## src/rtl/mips_pkg.sv

```systemverilog
// Shared decode constants and record types for the p4 single-cycle control unit.
package mips_pkg;

    localparam logic [5:0] OP_RTYPE = 6'b000000;
    localparam logic [5:0] OP_J     = 6'b000010;
    localparam logic [5:0] OP_JAL   = 6'b000011;
    localparam logic [5:0] OP_BEQ   = 6'b000100;
    localparam logic [5:0] OP_ORI   = 6'b001101;
    localparam logic [5:0] OP_LUI   = 6'b001111;
    localparam logic [5:0] OP_LW    = 6'b100011;
    localparam logic [5:0] OP_SW    = 6'b101011;

    localparam logic [5:0] FN_JR    = 6'b001000;
    localparam logic [5:0] FN_ADDU  = 6'b100001;
    localparam logic [5:0] FN_SUBU  = 6'b100011;

    localparam logic [3:0] ALU_ADD  = 4'd0;
    localparam logic [3:0] ALU_SUB  = 4'd1;
    localparam logic [3:0] ALU_OR   = 4'd2;

    localparam logic [4:0] REG_RA   = 5'd31;

    typedef struct packed {
        logic addu;
        logic subu;
        logic jr;
        logic ori;
        logic lui;
        logic lw;
        logic sw;
        logic beq;
        logic j;
        logic jal;
    } instr_flags_t;

    typedef struct packed {
        logic [4:0]  rs;
        logic [4:0]  rt;
        logic [4:0]  rd;
        logic [15:0] imm;
        logic [25:0] index;
    } instr_fields_t;

endpackage

```

## src/rtl/mips_control_if.sv

```systemverilog
// Bus between the control unit and the GF/ALU/DM/PC blocks around it.
interface mips_control_if;
    logic [31:0] Instr;
    logic [31:0] PC;
    logic [31:0] ReadGF1;
    logic [31:0] ReadGF2;
    logic [31:0] ReadDM;
    logic [31:0] ALUresult;
    logic        Jumpsign;
    logic [31:0] JumpAddr;
    logic        WEgf;
    logic [4:0]  WriteGFadd;
    logic [31:0] WriteGFdata;
    logic [4:0]  readGFadd1;
    logic [4:0]  readGFadd2;
    logic        WEdm;
    logic [31:0] WriteDMadd;
    logic [31:0] WriteDMdata;
    logic [31:0] readDMadd;
    logic [3:0]  ALUopcode;
    logic [31:0] ALUinput1;
    logic [31:0] ALUinput2;

    modport master (
        input  Instr, PC, ReadGF1, ReadGF2, ReadDM, ALUresult,
        output Jumpsign, JumpAddr, WEgf, WriteGFadd, WriteGFdata,
               readGFadd1, readGFadd2, WEdm, WriteDMadd, WriteDMdata,
               readDMadd, ALUopcode, ALUinput1, ALUinput2
    );

    modport slave (
        output Instr, PC, ReadGF1, ReadGF2, ReadDM, ALUresult,
        input  Jumpsign, JumpAddr, WEgf, WriteGFadd, WriteGFdata,
               readGFadd1, readGFadd2, WEdm, WriteDMadd, WriteDMdata,
               readDMadd, ALUopcode, ALUinput1, ALUinput2
    );
endinterface

```

## src/rtl/mips_decode.sv

```systemverilog
// Splits an instruction word into its fields and a one-hot flag per supported instruction.
module mips_decode
    import mips_pkg::*;
(
    input  logic [31:0]   i_instr,
    output instr_flags_t  o_flags,
    output instr_fields_t o_fields
);

    logic [5:0] w_op;
    logic [5:0] w_funct;

    assign w_op    = i_instr[31:26];
    assign w_funct = i_instr[5:0];

    assign o_fields.rs    = i_instr[25:21];
    assign o_fields.rt    = i_instr[20:16];
    assign o_fields.rd    = i_instr[15:11];
    assign o_fields.imm   = i_instr[15:0];
    assign o_fields.index = i_instr[25:0];

    // Unrecognised encodings leave every flag clear and so decode as a nop.
    always_comb begin
        o_flags = '0;
        case (w_op)
            OP_RTYPE: begin
                o_flags.addu = (w_funct == FN_ADDU);
                o_flags.subu = (w_funct == FN_SUBU);
                o_flags.jr   = (w_funct == FN_JR);
            end
            OP_ORI:  o_flags.ori = 1'b1;
            OP_LUI:  o_flags.lui = 1'b1;
            OP_LW:   o_flags.lw  = 1'b1;
            OP_SW:   o_flags.sw  = 1'b1;
            OP_BEQ:  o_flags.beq = 1'b1;
            OP_J:    o_flags.j   = 1'b1;
            OP_JAL:  o_flags.jal = 1'b1;
            default: o_flags = '0;
        endcase
    end

endmodule

```

## src/rtl/mips_control.sv

```systemverilog
// Single-cycle control: steers GF, ALU, DM and PC from the decoded instruction;
// a registered active flag holds off every side effect around reset.
module mips_control
    import mips_pkg::*;
(
    input  logic          clk,
    input  logic          reset_n,
    mips_control_if.master bus
);

    function automatic logic signed [31:0] sext16(input logic [15:0] v);
        return $signed({{16{v[15]}}, v});
    endfunction

    function automatic logic signed [31:0] branch_off(input logic [15:0] v);
        return $signed({{14{v[15]}}, v, 2'b00});
    endfunction

    instr_flags_t  w_flags;
    instr_fields_t w_fields;

    logic        r_active;
    logic [31:0] w_pc4;
    logic        w_jump;
    logic [31:0] w_jaddr;
    logic        w_we_gf;
    logic [4:0]  w_gf_wadd;
    logic [31:0] w_gf_wdata;
    logic        w_we_dm;
    logic [31:0] w_dm_wadd;
    logic [31:0] w_dm_wdata;
    logic [31:0] w_dm_radd;
    logic [3:0]  w_aluop;
    logic [31:0] w_in1;
    logic [31:0] w_in2;

    mips_decode u_decode (
        .i_instr  (bus.Instr),
        .o_flags  (w_flags),
        .o_fields (w_fields)
    );

    always_ff @(posedge clk) begin
        if (!reset_n) r_active <= 1'b0;
        else          r_active <= 1'b1;
    end

    assign w_pc4 = bus.PC + 32'd4;

    always_comb begin
        w_jump     = 1'b0;
        w_jaddr    = '0;
        w_we_gf    = 1'b0;
        w_gf_wadd  = '0;
        w_gf_wdata = '0;
        w_we_dm    = 1'b0;
        w_dm_wadd  = '0;
        w_dm_wdata = '0;
        w_dm_radd  = '0;
        w_aluop    = ALU_ADD;
        w_in1      = '0;
        w_in2      = '0;
        if (w_flags.addu || w_flags.subu) begin
            w_aluop    = w_flags.subu ? ALU_SUB : ALU_ADD;
            w_in1      = bus.ReadGF1;
            w_in2      = bus.ReadGF2;
            w_we_gf    = 1'b1;
            w_gf_wadd  = w_fields.rd;
            w_gf_wdata = bus.ALUresult;
        end else if (w_flags.jr) begin
            w_jump  = 1'b1;
            w_jaddr = bus.ReadGF1;
        end else if (w_flags.ori) begin
            w_aluop    = ALU_OR;
            w_in1      = bus.ReadGF1;
            w_in2      = {16'h0, w_fields.imm};
            w_we_gf    = 1'b1;
            w_gf_wadd  = w_fields.rt;
            w_gf_wdata = bus.ALUresult;
        end else if (w_flags.lui) begin
            w_in2      = {w_fields.imm, 16'h0};
            w_we_gf    = 1'b1;
            w_gf_wadd  = w_fields.rt;
            w_gf_wdata = bus.ALUresult;
        end else if (w_flags.lw) begin
            w_in1      = bus.ReadGF1;
            w_in2      = $unsigned(sext16(w_fields.imm));
            w_dm_radd  = bus.ALUresult;
            w_we_gf    = 1'b1;
            w_gf_wadd  = w_fields.rt;
            w_gf_wdata = bus.ReadDM;
        end else if (w_flags.sw) begin
            w_in1      = bus.ReadGF1;
            w_in2      = $unsigned(sext16(w_fields.imm));
            w_we_dm    = 1'b1;
            w_dm_wadd  = bus.ALUresult;
            w_dm_wdata = bus.ReadGF2;
        end else if (w_flags.beq) begin
            // Compare and target are local so the ALU stays free of branch work.
            w_jump  = (bus.ReadGF1 == bus.ReadGF2);
            w_jaddr = w_pc4 + $unsigned(branch_off(w_fields.imm));
        end else if (w_flags.j || w_flags.jal) begin
            w_jump  = 1'b1;
            w_jaddr = {w_pc4[31:28], w_fields.index, 2'b00};
            if (w_flags.jal) begin
                w_we_gf    = 1'b1;
                w_gf_wadd  = REG_RA;
                w_gf_wdata = w_pc4;
            end
        end
    end

    assign bus.readGFadd1  = w_fields.rs;
    assign bus.readGFadd2  = w_fields.rt;
    assign bus.Jumpsign    = w_jump & r_active;
    assign bus.JumpAddr    = w_jaddr;
    // Register 0 is hardwired, so a write aimed at it is suppressed here.
    assign bus.WEgf        = w_we_gf & (w_gf_wadd != 5'd0) & r_active;
    assign bus.WriteGFadd  = w_gf_wadd;
    assign bus.WriteGFdata = w_gf_wdata;
    assign bus.WEdm        = w_we_dm & r_active;
    assign bus.WriteDMadd  = w_dm_wadd;
    assign bus.WriteDMdata = w_dm_wdata;
    assign bus.readDMadd   = w_dm_radd;
    assign bus.ALUopcode   = w_aluop;
    assign bus.ALUinput1   = w_in1;
    assign bus.ALUinput2   = w_in2;

endmodule

```

## src/flat_wrapper.sv

```systemverilog
// flat-port wrapper written by rule: the top's interface ports become plain ports
module mips_control_flat import mips_pkg::*;
  (clk, reset_n, bus_Instr, bus_PC, bus_ReadGF1, bus_ReadGF2, bus_ReadDM, bus_ALUresult, bus_Jumpsign, bus_JumpAddr, bus_WEgf, bus_WriteGFadd, bus_WriteGFdata, bus_readGFadd1, bus_readGFadd2, bus_WEdm, bus_WriteDMadd, bus_WriteDMdata, bus_readDMadd, bus_ALUopcode, bus_ALUinput1, bus_ALUinput2);
  mips_control_if bus_i ();
  input  logic clk;
  input  logic reset_n;
  input wire logic [$bits(bus_i.Instr)-1:0] bus_Instr;
  input wire logic [$bits(bus_i.PC)-1:0] bus_PC;
  input wire logic [$bits(bus_i.ReadGF1)-1:0] bus_ReadGF1;
  input wire logic [$bits(bus_i.ReadGF2)-1:0] bus_ReadGF2;
  input wire logic [$bits(bus_i.ReadDM)-1:0] bus_ReadDM;
  input wire logic [$bits(bus_i.ALUresult)-1:0] bus_ALUresult;
  output wire logic [$bits(bus_i.Jumpsign)-1:0] bus_Jumpsign;
  output wire logic [$bits(bus_i.JumpAddr)-1:0] bus_JumpAddr;
  output wire logic [$bits(bus_i.WEgf)-1:0] bus_WEgf;
  output wire logic [$bits(bus_i.WriteGFadd)-1:0] bus_WriteGFadd;
  output wire logic [$bits(bus_i.WriteGFdata)-1:0] bus_WriteGFdata;
  output wire logic [$bits(bus_i.readGFadd1)-1:0] bus_readGFadd1;
  output wire logic [$bits(bus_i.readGFadd2)-1:0] bus_readGFadd2;
  output wire logic [$bits(bus_i.WEdm)-1:0] bus_WEdm;
  output wire logic [$bits(bus_i.WriteDMadd)-1:0] bus_WriteDMadd;
  output wire logic [$bits(bus_i.WriteDMdata)-1:0] bus_WriteDMdata;
  output wire logic [$bits(bus_i.readDMadd)-1:0] bus_readDMadd;
  output wire logic [$bits(bus_i.ALUopcode)-1:0] bus_ALUopcode;
  output wire logic [$bits(bus_i.ALUinput1)-1:0] bus_ALUinput1;
  output wire logic [$bits(bus_i.ALUinput2)-1:0] bus_ALUinput2;
  assign bus_i.Instr = bus_Instr;
  assign bus_i.PC = bus_PC;
  assign bus_i.ReadGF1 = bus_ReadGF1;
  assign bus_i.ReadGF2 = bus_ReadGF2;
  assign bus_i.ReadDM = bus_ReadDM;
  assign bus_i.ALUresult = bus_ALUresult;
  assign bus_Jumpsign = bus_i.Jumpsign;
  assign bus_JumpAddr = bus_i.JumpAddr;
  assign bus_WEgf = bus_i.WEgf;
  assign bus_WriteGFadd = bus_i.WriteGFadd;
  assign bus_WriteGFdata = bus_i.WriteGFdata;
  assign bus_readGFadd1 = bus_i.readGFadd1;
  assign bus_readGFadd2 = bus_i.readGFadd2;
  assign bus_WEdm = bus_i.WEdm;
  assign bus_WriteDMadd = bus_i.WriteDMadd;
  assign bus_WriteDMdata = bus_i.WriteDMdata;
  assign bus_readDMadd = bus_i.readDMadd;
  assign bus_ALUopcode = bus_i.ALUopcode;
  assign bus_ALUinput1 = bus_i.ALUinput1;
  assign bus_ALUinput2 = bus_i.ALUinput2;
  mips_control u_core (.clk(clk), .reset_n(reset_n), .bus(bus_i));
endmodule
```

## config.mk

```make
export PLATFORM = ihp-sg13g2
export DESIGN_NAME = mips_control_flat
export DESIGN_NICKNAME = d
export VERILOG_FILES = /design/src/rtl/mips_pkg.sv /design/src/rtl/mips_control_if.sv /design/src/rtl/mips_decode.sv /design/src/rtl/mips_control.sv /design/src/flat_wrapper.sv
export SDC_FILE = /design/constraint.sdc
export NUM_CORES = 1
export LEC_CHECK = 0
export CAP_MARGIN = 20
export CELL_PAD_IN_SITES_DETAIL_PLACEMENT = 2
export CELL_PAD_IN_SITES_GLOBAL_PLACEMENT = 2
export CORE_ASPECT_RATIO = 1.1
export CORE_UTILIZATION = 35
export CTS_CLUSTER_DIAMETER = 50
export DETAILED_ROUTE_END_ITERATION = 8
export DONT_BUFFER_PORTS = 1
export PLACE_DENSITY = 0.87
export RECOVER_POWER = 25
export SYNTH_ARGS = -nofsm -noshare
export SYNTH_HDL_FRONTEND = slang
export SYNTH_HIERARCHICAL = 1
export SYNTH_SLANG_ARGS = --single-unit
```

## constraint.sdc

```tcl
create_clock -name clk -period 4 [get_ports clk]
set_clock_uncertainty 0.1 [all_clocks]
set_input_delay 0.4 -clock clk [delete_from_list [all_inputs] [get_ports clk]]
set_output_delay 0.4 -clock clk [all_outputs]
set_load 0.005 [all_outputs]
```

==> results of run 1 <==
power by group through the flow:
| stage | Combinational, mW | Sequential, mW | Clock, mW |
|---|---|---|---|
| after floorplan | 0.224 | 0.0139 | 0 |
| after global placement | 0.236 | 0.0140 | 0 |
| after detailed placement | 0.244 | 0.0140 | 0 |
| after CTS | 0.246 | 0.0140 | 0 |
| after global routing | 0.271 | 0.0141 | 0 |
synth_stat cells:
cell	count
nor2_2	4
and3_2	1
a22oi_1	67
nor3_1	28
nand3_1	36
a21o_1	15
a221oi_1	42
nand4_1	25
nand2b_1	12
and4_1	11
or3_1	5
nand3b_1	14
buf_1	149
o21ai_1	132
and3_1	9
nor2_1	67
nand2_1	92
nor2b_1	7
or4_1	9
dfrbpq_1	1
and2_1	157
or2_1	14
or2_2	1
buf_2	14
a21oi_1	60
buf_4	8
nor4_1	23
nor3_2	3
nor4_2	1
tiehi	1
xor2_1	17
or4_2	1
xnor2_1	91
tielo	1
mux2_1	8
buf_8	9
inv_1	75
layer usage:
metal | vias to the layer above | part of all wire, % | global-route usage [%]
Metal1 | 3916 | - | -
Metal2 | 4590 | 52 | 39.13
Metal3 | 419 | 42 | 21.50
Metal4 | 4 | 5.7 | 0.4493
Metal5 | - | 0.021 | 0
worst max-delay path, delay by kind of cell:
family | cells | cell delay (ps)
AND/OR/NAND/NOR | 6 | 1600
AO/OA/AOI/OAI | 2 | 290
buffers and inverters | 2 | 280
XOR/XNOR | 1 | 270
logic make-up after synthesis:
family | count (synthesis) | synth area share, %
and+or+nand+nor | 520 | 40.62
buffers and inverters | 255 | 16.52
muxes | 8 | 1.233
AOI/OAI and AO/OA | 316 | 27.77
xor gates and xnor gates | 108 | 13.32
DFF | 1 | 0.4162
other | 2 | 0.1233
cell type report:
cell class | count | area share [%]
tie | 3 | 0.2006
sequential | 1 | 0.4514
multi-input combinational | 952 | 89.95
inverter | 75 | 3.762
timing repair buffer | 84 | 5.635
metrics by stage:
stage | instances | power (mW) | util, %
after detailed placement | 1115 | 0.2583 | 32.96
final | 1115 | 0.2658 | 32.95
after floorplan | 1211 | 0.2378 | -
after global routing | 1115 | 0.2848 | 32.95
after CTS | 1115 | 0.2597 | 32.96
after global placement | 1115 | 0.2499 | 32.96
path summary, 6_finish.rpt:
| kind | from | to | slack (ps) | cells past startpoint |
|---|---|---|---|---|
| worst max-delay path | bus_PC[5] | bus_JumpAddr[29] | 660 | 11 |
| worst min-delay path | reset_n | u_core/r_active | 330 | 0 |
==> flow_summary.json, run 1 <==
{
  "start_kind": "primary input",
  "drt-metal2-wl_mm": 29.19,
  "rsz0062_at_grt": "no",
  "yosys.area.top_type": "and2_1",
  "largest_register_ff_count": 1,
  "n_fill_cell": 2605,
  "postCtsResizedCells": 0,
  "firstDrtPassIters": 5,
  "p_seq_share_pct": 5.3,
  "yosysWarnings": 5,
  "crit_fanout": 7,
  "arrival_ps": 2840,
  "wl_per_cell_um": 50.27,
  "dr_wl_metal3_mm": 23.67,
  "top_power_group": "combinational logic",
  "track_usage_pct": 14.73,
  "drv_fanout": 0,
  "top_register": "u_core/r_active",
  "die_x_um": 209.9,
  "final_cell_area_mm2": 0.01085,
  "hpwl_mm": 49.10,
  "reg_top3": "u_core/r_active (1)",
  "crit_type": "primary input to output port",
  "taps": 0,
  "fmax_mhz": 299.2,
  "critPathSlowestCell": "or4_1",
  "end_kind": "output port",
  "grt_pass1_vias": 8532,
  "comb-power_mw": 0.251,
  "grt_first_pass_wirelength_mm": 77.70,
  "ys_seq_area_share_pct": 0.4162,
  "mostFrequentLayoutCells": "and2_1 (157), o21ai_1 (132), nand2_1 (92)",
  "num_rows": 50,
  "p_seq_mw": 0.0140,
  "cpMostUsedCell": "nor4_1",
  "synthTopCellsByArea": "and2_1 (12%), xnor2_1 (11%), o21ai_1 (10%), buf_1 (9.2%), a22oi_1 (6.2%)",
  "cp_slowest_stage_delay_ps": 330,
  "antenna_found_initial": 0,
  "floorplan.initialDensity_pct": 35.75,
  "synth_cells": 1210,
  "ys_ff_latch": 1,
  "cts_setup_buffers": 0,
  "hp-class": "primary input to flop",
  "synth_top_area_share_pct": 12.10,
  "num_io_pins": 440,
  "timing.final.crit_share_pct": 83.55,
  "setup_viol": 0,
  "place_congestion": 0.6824,
  "switching_share_pct": 58.86,
  "overflow": 0,
  "vias": 8929,
  "grt_max_degree": 23,
  "drtIter0Drc": 988,
  "dr_wl_metal4_mm": 3.180,
  "holdWs_ps": 332.3,
  "area_delta_synth_final_pct": -7.829,
  "slew_violations": 0,
  "drv_cap": 0,
  "io_buffers": 0,
  "layout-drive-gt1-share_pct": 0.9865,
  "tightest_slew_ps": 592.2,
  "final_common_cell": "and2_1",
  "hold_viol": 0,
  "outcome": "complete, no violations",
  "switchingPower_mw": 0.1564,
  "ctsHoldBuffers": 0,
  "ir_drop_uv": 619.7,
  "path_clk_slew_ps": 0,
  "finalSetupTns_ps": 0,
  "p_leak_nw": 1357,
  "die_height_um": 227.4,
  "p_per_area_mw_per_mm2": 24.49,
  "core_mm2": 0.03293,
  "seqCellArea_um2": 48.99,
  "p_comb_share_pct": 94.3,
  "cp.required_ps": 3500,
  "min_period_ps": 3342,
  "timing.final.ws_setup_ps": 657.9,
  "multiInputGateArea_mm2": 0.009761,
  "routed_wl_mm": 56.05,
  "synth_cell_type_count": 37,
  "nets": 1311,
  "synth_area_mm2": 0.01177,
  "via_per_inst": 8.008,
  "place_area_mm2": 0.01086,
  "cp_cell_sequence": "nand4_1 -> buf_1 -> or4_1 -> nor3_1 -> xnor2_1 -> nor4_1 -> inv_1 -> nor4_1 -> or2_1 -> a221oi_1 -> a22oi_1",
  "maxSlewHeadroom_pct": 76.38,
  "avgSynthCellArea_um2": 9.730,
  "dieArea_mm2": 0.04772,
  "drc": 0,
  "place_ws_ps": 705.2,
  "intPower_mw": 0.1080,
  "postRouteAntennaNets": 0,
  "num_antenna_cells": 0
}
(Power assumes the default switching activity.)
==> inputs of run 2 (changes only) <==
--- a/config.mk
+++ b/config.mk
@@ -5,15 +5,16 @@
 export SDC_FILE = /design/constraint.sdc
 export NUM_CORES = 1
 export LEC_CHECK = 0
+export ABC_AREA = 1
 export CAP_MARGIN = 20
 export CELL_PAD_IN_SITES_DETAIL_PLACEMENT = 2
 export CELL_PAD_IN_SITES_GLOBAL_PLACEMENT = 2
 export CORE_ASPECT_RATIO = 1.1
-export CORE_UTILIZATION = 35
+export CORE_UTILIZATION = 31
 export CTS_CLUSTER_DIAMETER = 50
 export DETAILED_ROUTE_END_ITERATION = 8
 export DONT_BUFFER_PORTS = 1
-export PLACE_DENSITY = 0.87
+export PLACE_DENSITY = 0.85
 export RECOVER_POWER = 25
 export SYNTH_ARGS = -nofsm -noshare
 export SYNTH_HDL_FRONTEND = slang
==> constraint.sdc (replaced) <==
create_clock -name clk -period 3.45 [get_ports clk]
set_clock_uncertainty 0.1 [all_clocks]
set_input_delay 0.345 -clock clk [delete_from_list [all_inputs] [get_ports clk]]
set_output_delay 0.345 -clock clk [all_outputs]
set_load 0.005 [all_outputs]
==> run 2 against run 1 <==
  * The run now ends with negative setup slack unresolved
  * Synthesized cell count decreased by 3.1%
  * Worst hold slack got worse by 55 ps
  * Wire length increased by 14%
  * Sequential share of layout area about the same
  * First-iteration DRC count decreased by 1.8%
  * Combinational power increased by 95%
  * Setup slack got worse by 2600 ps
  * Critical path depth increased by 34
==> flow_summary.json, run 2 <==
{
  "finalSetupTns_ps": -17280,
  "p_seq_mw": 0.0162,
  "place_ws_ps": -546.0,
  "synthTopCellsByArea": "o21ai_1 (17%), nor2_1 (14%), nand2_1 (13%), inv_1 (9.4%), buf_1 (8.8%)",
  "place_inst": 1265,
  "holdPathEnd": "u_core/r_active",
  "avgSynthCellArea_um2": 8.311,
  "cpMostUsedCell": "buf_1",
  "hold_viol": 0,
  "switchingPower_mw": 0.3035,
  "taps": 0,
  "dr_wl_metal4_mm": 8.513,
  "place_area_mm2": 0.01040,
  "die_height_um": 221.0,
  "critPathSlowestCell": "nand3_1",
  "critPathBufInv": 33,
  "overflow": 0,
  "synth.most_common_cell": "nor2_1",
  "grt_pass1_vias": 8722,
  "num_rows": 48,
  "floorplan.initialDensity_pct": 31.89,
  "firstDrtPassIters": 5,
  "grt_first_pass_wirelength_mm": 76.46,
  "layout-drive-gt1-share_pct": 10.10,
  "drt-metal2-wl_mm": 30.40,
  "timing.final.crit_share_pct": 157.3,
  "yosysWarnings": 5,
  "drc": 0,
  "crit_fanout": 3,
  "ir_drop_uv": 776.7,
  "drtIter0Drc": 970,
  "instances_no_fill": 1426,
  "final_common_cell": "buf_1",
  "timing.final.ws_setup_ps": -1978,
  "yosys.area.top_type": "o21ai_1",
  "intPower_mw": 0.2017,
  "wl_per_cell_um": 44.88,
  "die_x_um": 204.1,
  "start_kind": "primary input",
  "antenna_found_initial": 0,
  "hp-class": "primary input to flop",
  "final_cell_area_mm2": 0.01202,
  "n_fill_cell": 2443,
  "path_clk_slew_ps": 0,
  "cp_top_family": "buffers and inverters",
  "violations": "negative setup slack",
  "largest_register_ff_count": 1,
  "slew_violations": 0,
  "mostFrequentLayoutCells": "buf_1 (330), o21ai_1 (182), nor2_1 (172)",
  "grt_max_degree": 19,
  "outcome": "finished, violations left",
  "io_buffers": 0,
  "p_per_area_mw_per_mm2": 42.14,
  "switching_share_pct": 59.93,
  "top_register": "u_core/r_active",
  "dr_wl_metal3_mm": 25.07,
  "min-delay-start": "reset_n",
  "ys_seq_area_share_pct": 0.5025,
  "track_usage_pct": 15.42,
  "cp_slowest_stage_delay_ps": 270,
  "arrival_ps": 4980,
  "synth_common_cells": "nor2_1 (194), o21ai_1 (182), nand2_1 (177), inv_1 (169), buf_1 (118)",
  "hpwl_mm": 45.41,
  "postRouteAntennaNets": 0,
  "tightest_slew_ps": 576.8,
  "p_comb_share_pct": 96.6,
  "final_util_pct": 39.31,
  "dieArea_mm2": 0.04510,
  "crit_type": "primary input to output port",
  "total_power_mw": 0.5064,
  "fmax_mhz": 184.2,
  "nets": 1622,
  "routed_wl_mm": 64.00,
  "yosys_most_used_dff": "dfrbpq_1",
  "via_per_inst": 6.938,
  "synth_cell_type_count": 34,
  "hold_path_depth": 0,
  "vias": 9894,
  "end_kind": "output port",
  "top_power_group": "combinational logic",
  "drv_cap": 0,
  "num_io_pins": 440,
  "core_mm2": 0.03057,
  "p_seq_share_pct": 3.2,
  "p_leak_nw": 1152,
  "ys_ff_latch": 1,
  "synth_cells": 1173,
  "drv_fanout": 0,
  "num_antenna_cells": 0,
  "setup_viol": 25,
  "holdWs_ps": 277.1,
  "place_congestion": 0.6345,
  "synth_area_mm2": 0.009749,
  "synth_top_area_share_pct": 16.94,
  "maxSlewHeadroom_pct": 77.00,
  "reg_top3": "u_core/r_active (1)",
  "rsz0062_at_grt": "yes",
  "cp.required_ps": 3000,
  "min_period_ps": 5428,
  "crit_start": "bus_PC[4]",
  "area_delta_synth_final_pct": 23.26,
  "comb-power_mw": 0.489
}
[run 2: cell types whose count changed after synthesis, moves of 31 or more]
cell,before,now
nor2_1,67,194
xnor2_1,91,36
a221oi_1,42,3
buf_1,149,118
and2_1,157,3
o21ai_1,132,182
a22oi_1,67,15
nand2_1,92,177
inv_1,75,169
[run 2: repair_timing]
| action | in CTS | in global routing |
|---|---|---|
| hold buffers | 0 | 0 |
| gates resized for setup | 28 | 96 |
| pin swaps | 24 | 66 |
| setup endpoints to repair | 14 | 26 |
| setup buffers | 111 | 134 |
[run 2: area by class of cell]
| cell class | count | area (um^2) | share of cell area [%] |
|---|---|---|---|
| sequential | 1 | 48.99 | 0.4077 |
| timing repair buffer | 374 | 2936 | 24.43 |
| tie | 3 | 21.77 | 0.1812 |
| inverter | 172 | 952.6 | 7.927 |
| multi-input combinational | 876 | 8058 | 67.05 |
[run 2: power groups by stage]
stage          Combinational, mW  Sequential [mW]  Clock (mW)
2_1_floorplan              0.202           0.0160           0
3_3_place_gp               0.284           0.0161           0
3_5_place_dp               0.305           0.0161           0
4_1_cts                    0.346           0.0161           0
5_1_grt                    0.521           0.0162           0
[run 2: worst max path at each step]
stage / endpoint / depth (start not counted)
6_report: bus_JumpAddr[8] / 45
4_1_cts: bus_JumpAddr[31] / 38
3_5_place_dp: bus_JumpAddr[31] / 38
2_1_floorplan: bus_JumpAddr[31] / 38
5_1_grt: bus_JumpAddr[8] / 45
3_3_place_gp: bus_JumpAddr[31] / 41
[run 2: layer usage]
layer	up-vias	share of wire, %	global-route usage [%]
Metal5	-	0.038	0
Metal4	4	13	1.718
Metal2	4893	47	39.82
Metal3	820	39	22.42
Metal1	4177	-	-
[run 2: kinds of logic after synthesis]
group,synth area share [%]
other,0.1489
flip-flops,0.5025
XOR/XNOR,7.445
AND/OR/NAND/NOR,44.93
AO/OA/AOI/OAI,27.80
buffers and inverters,19.17
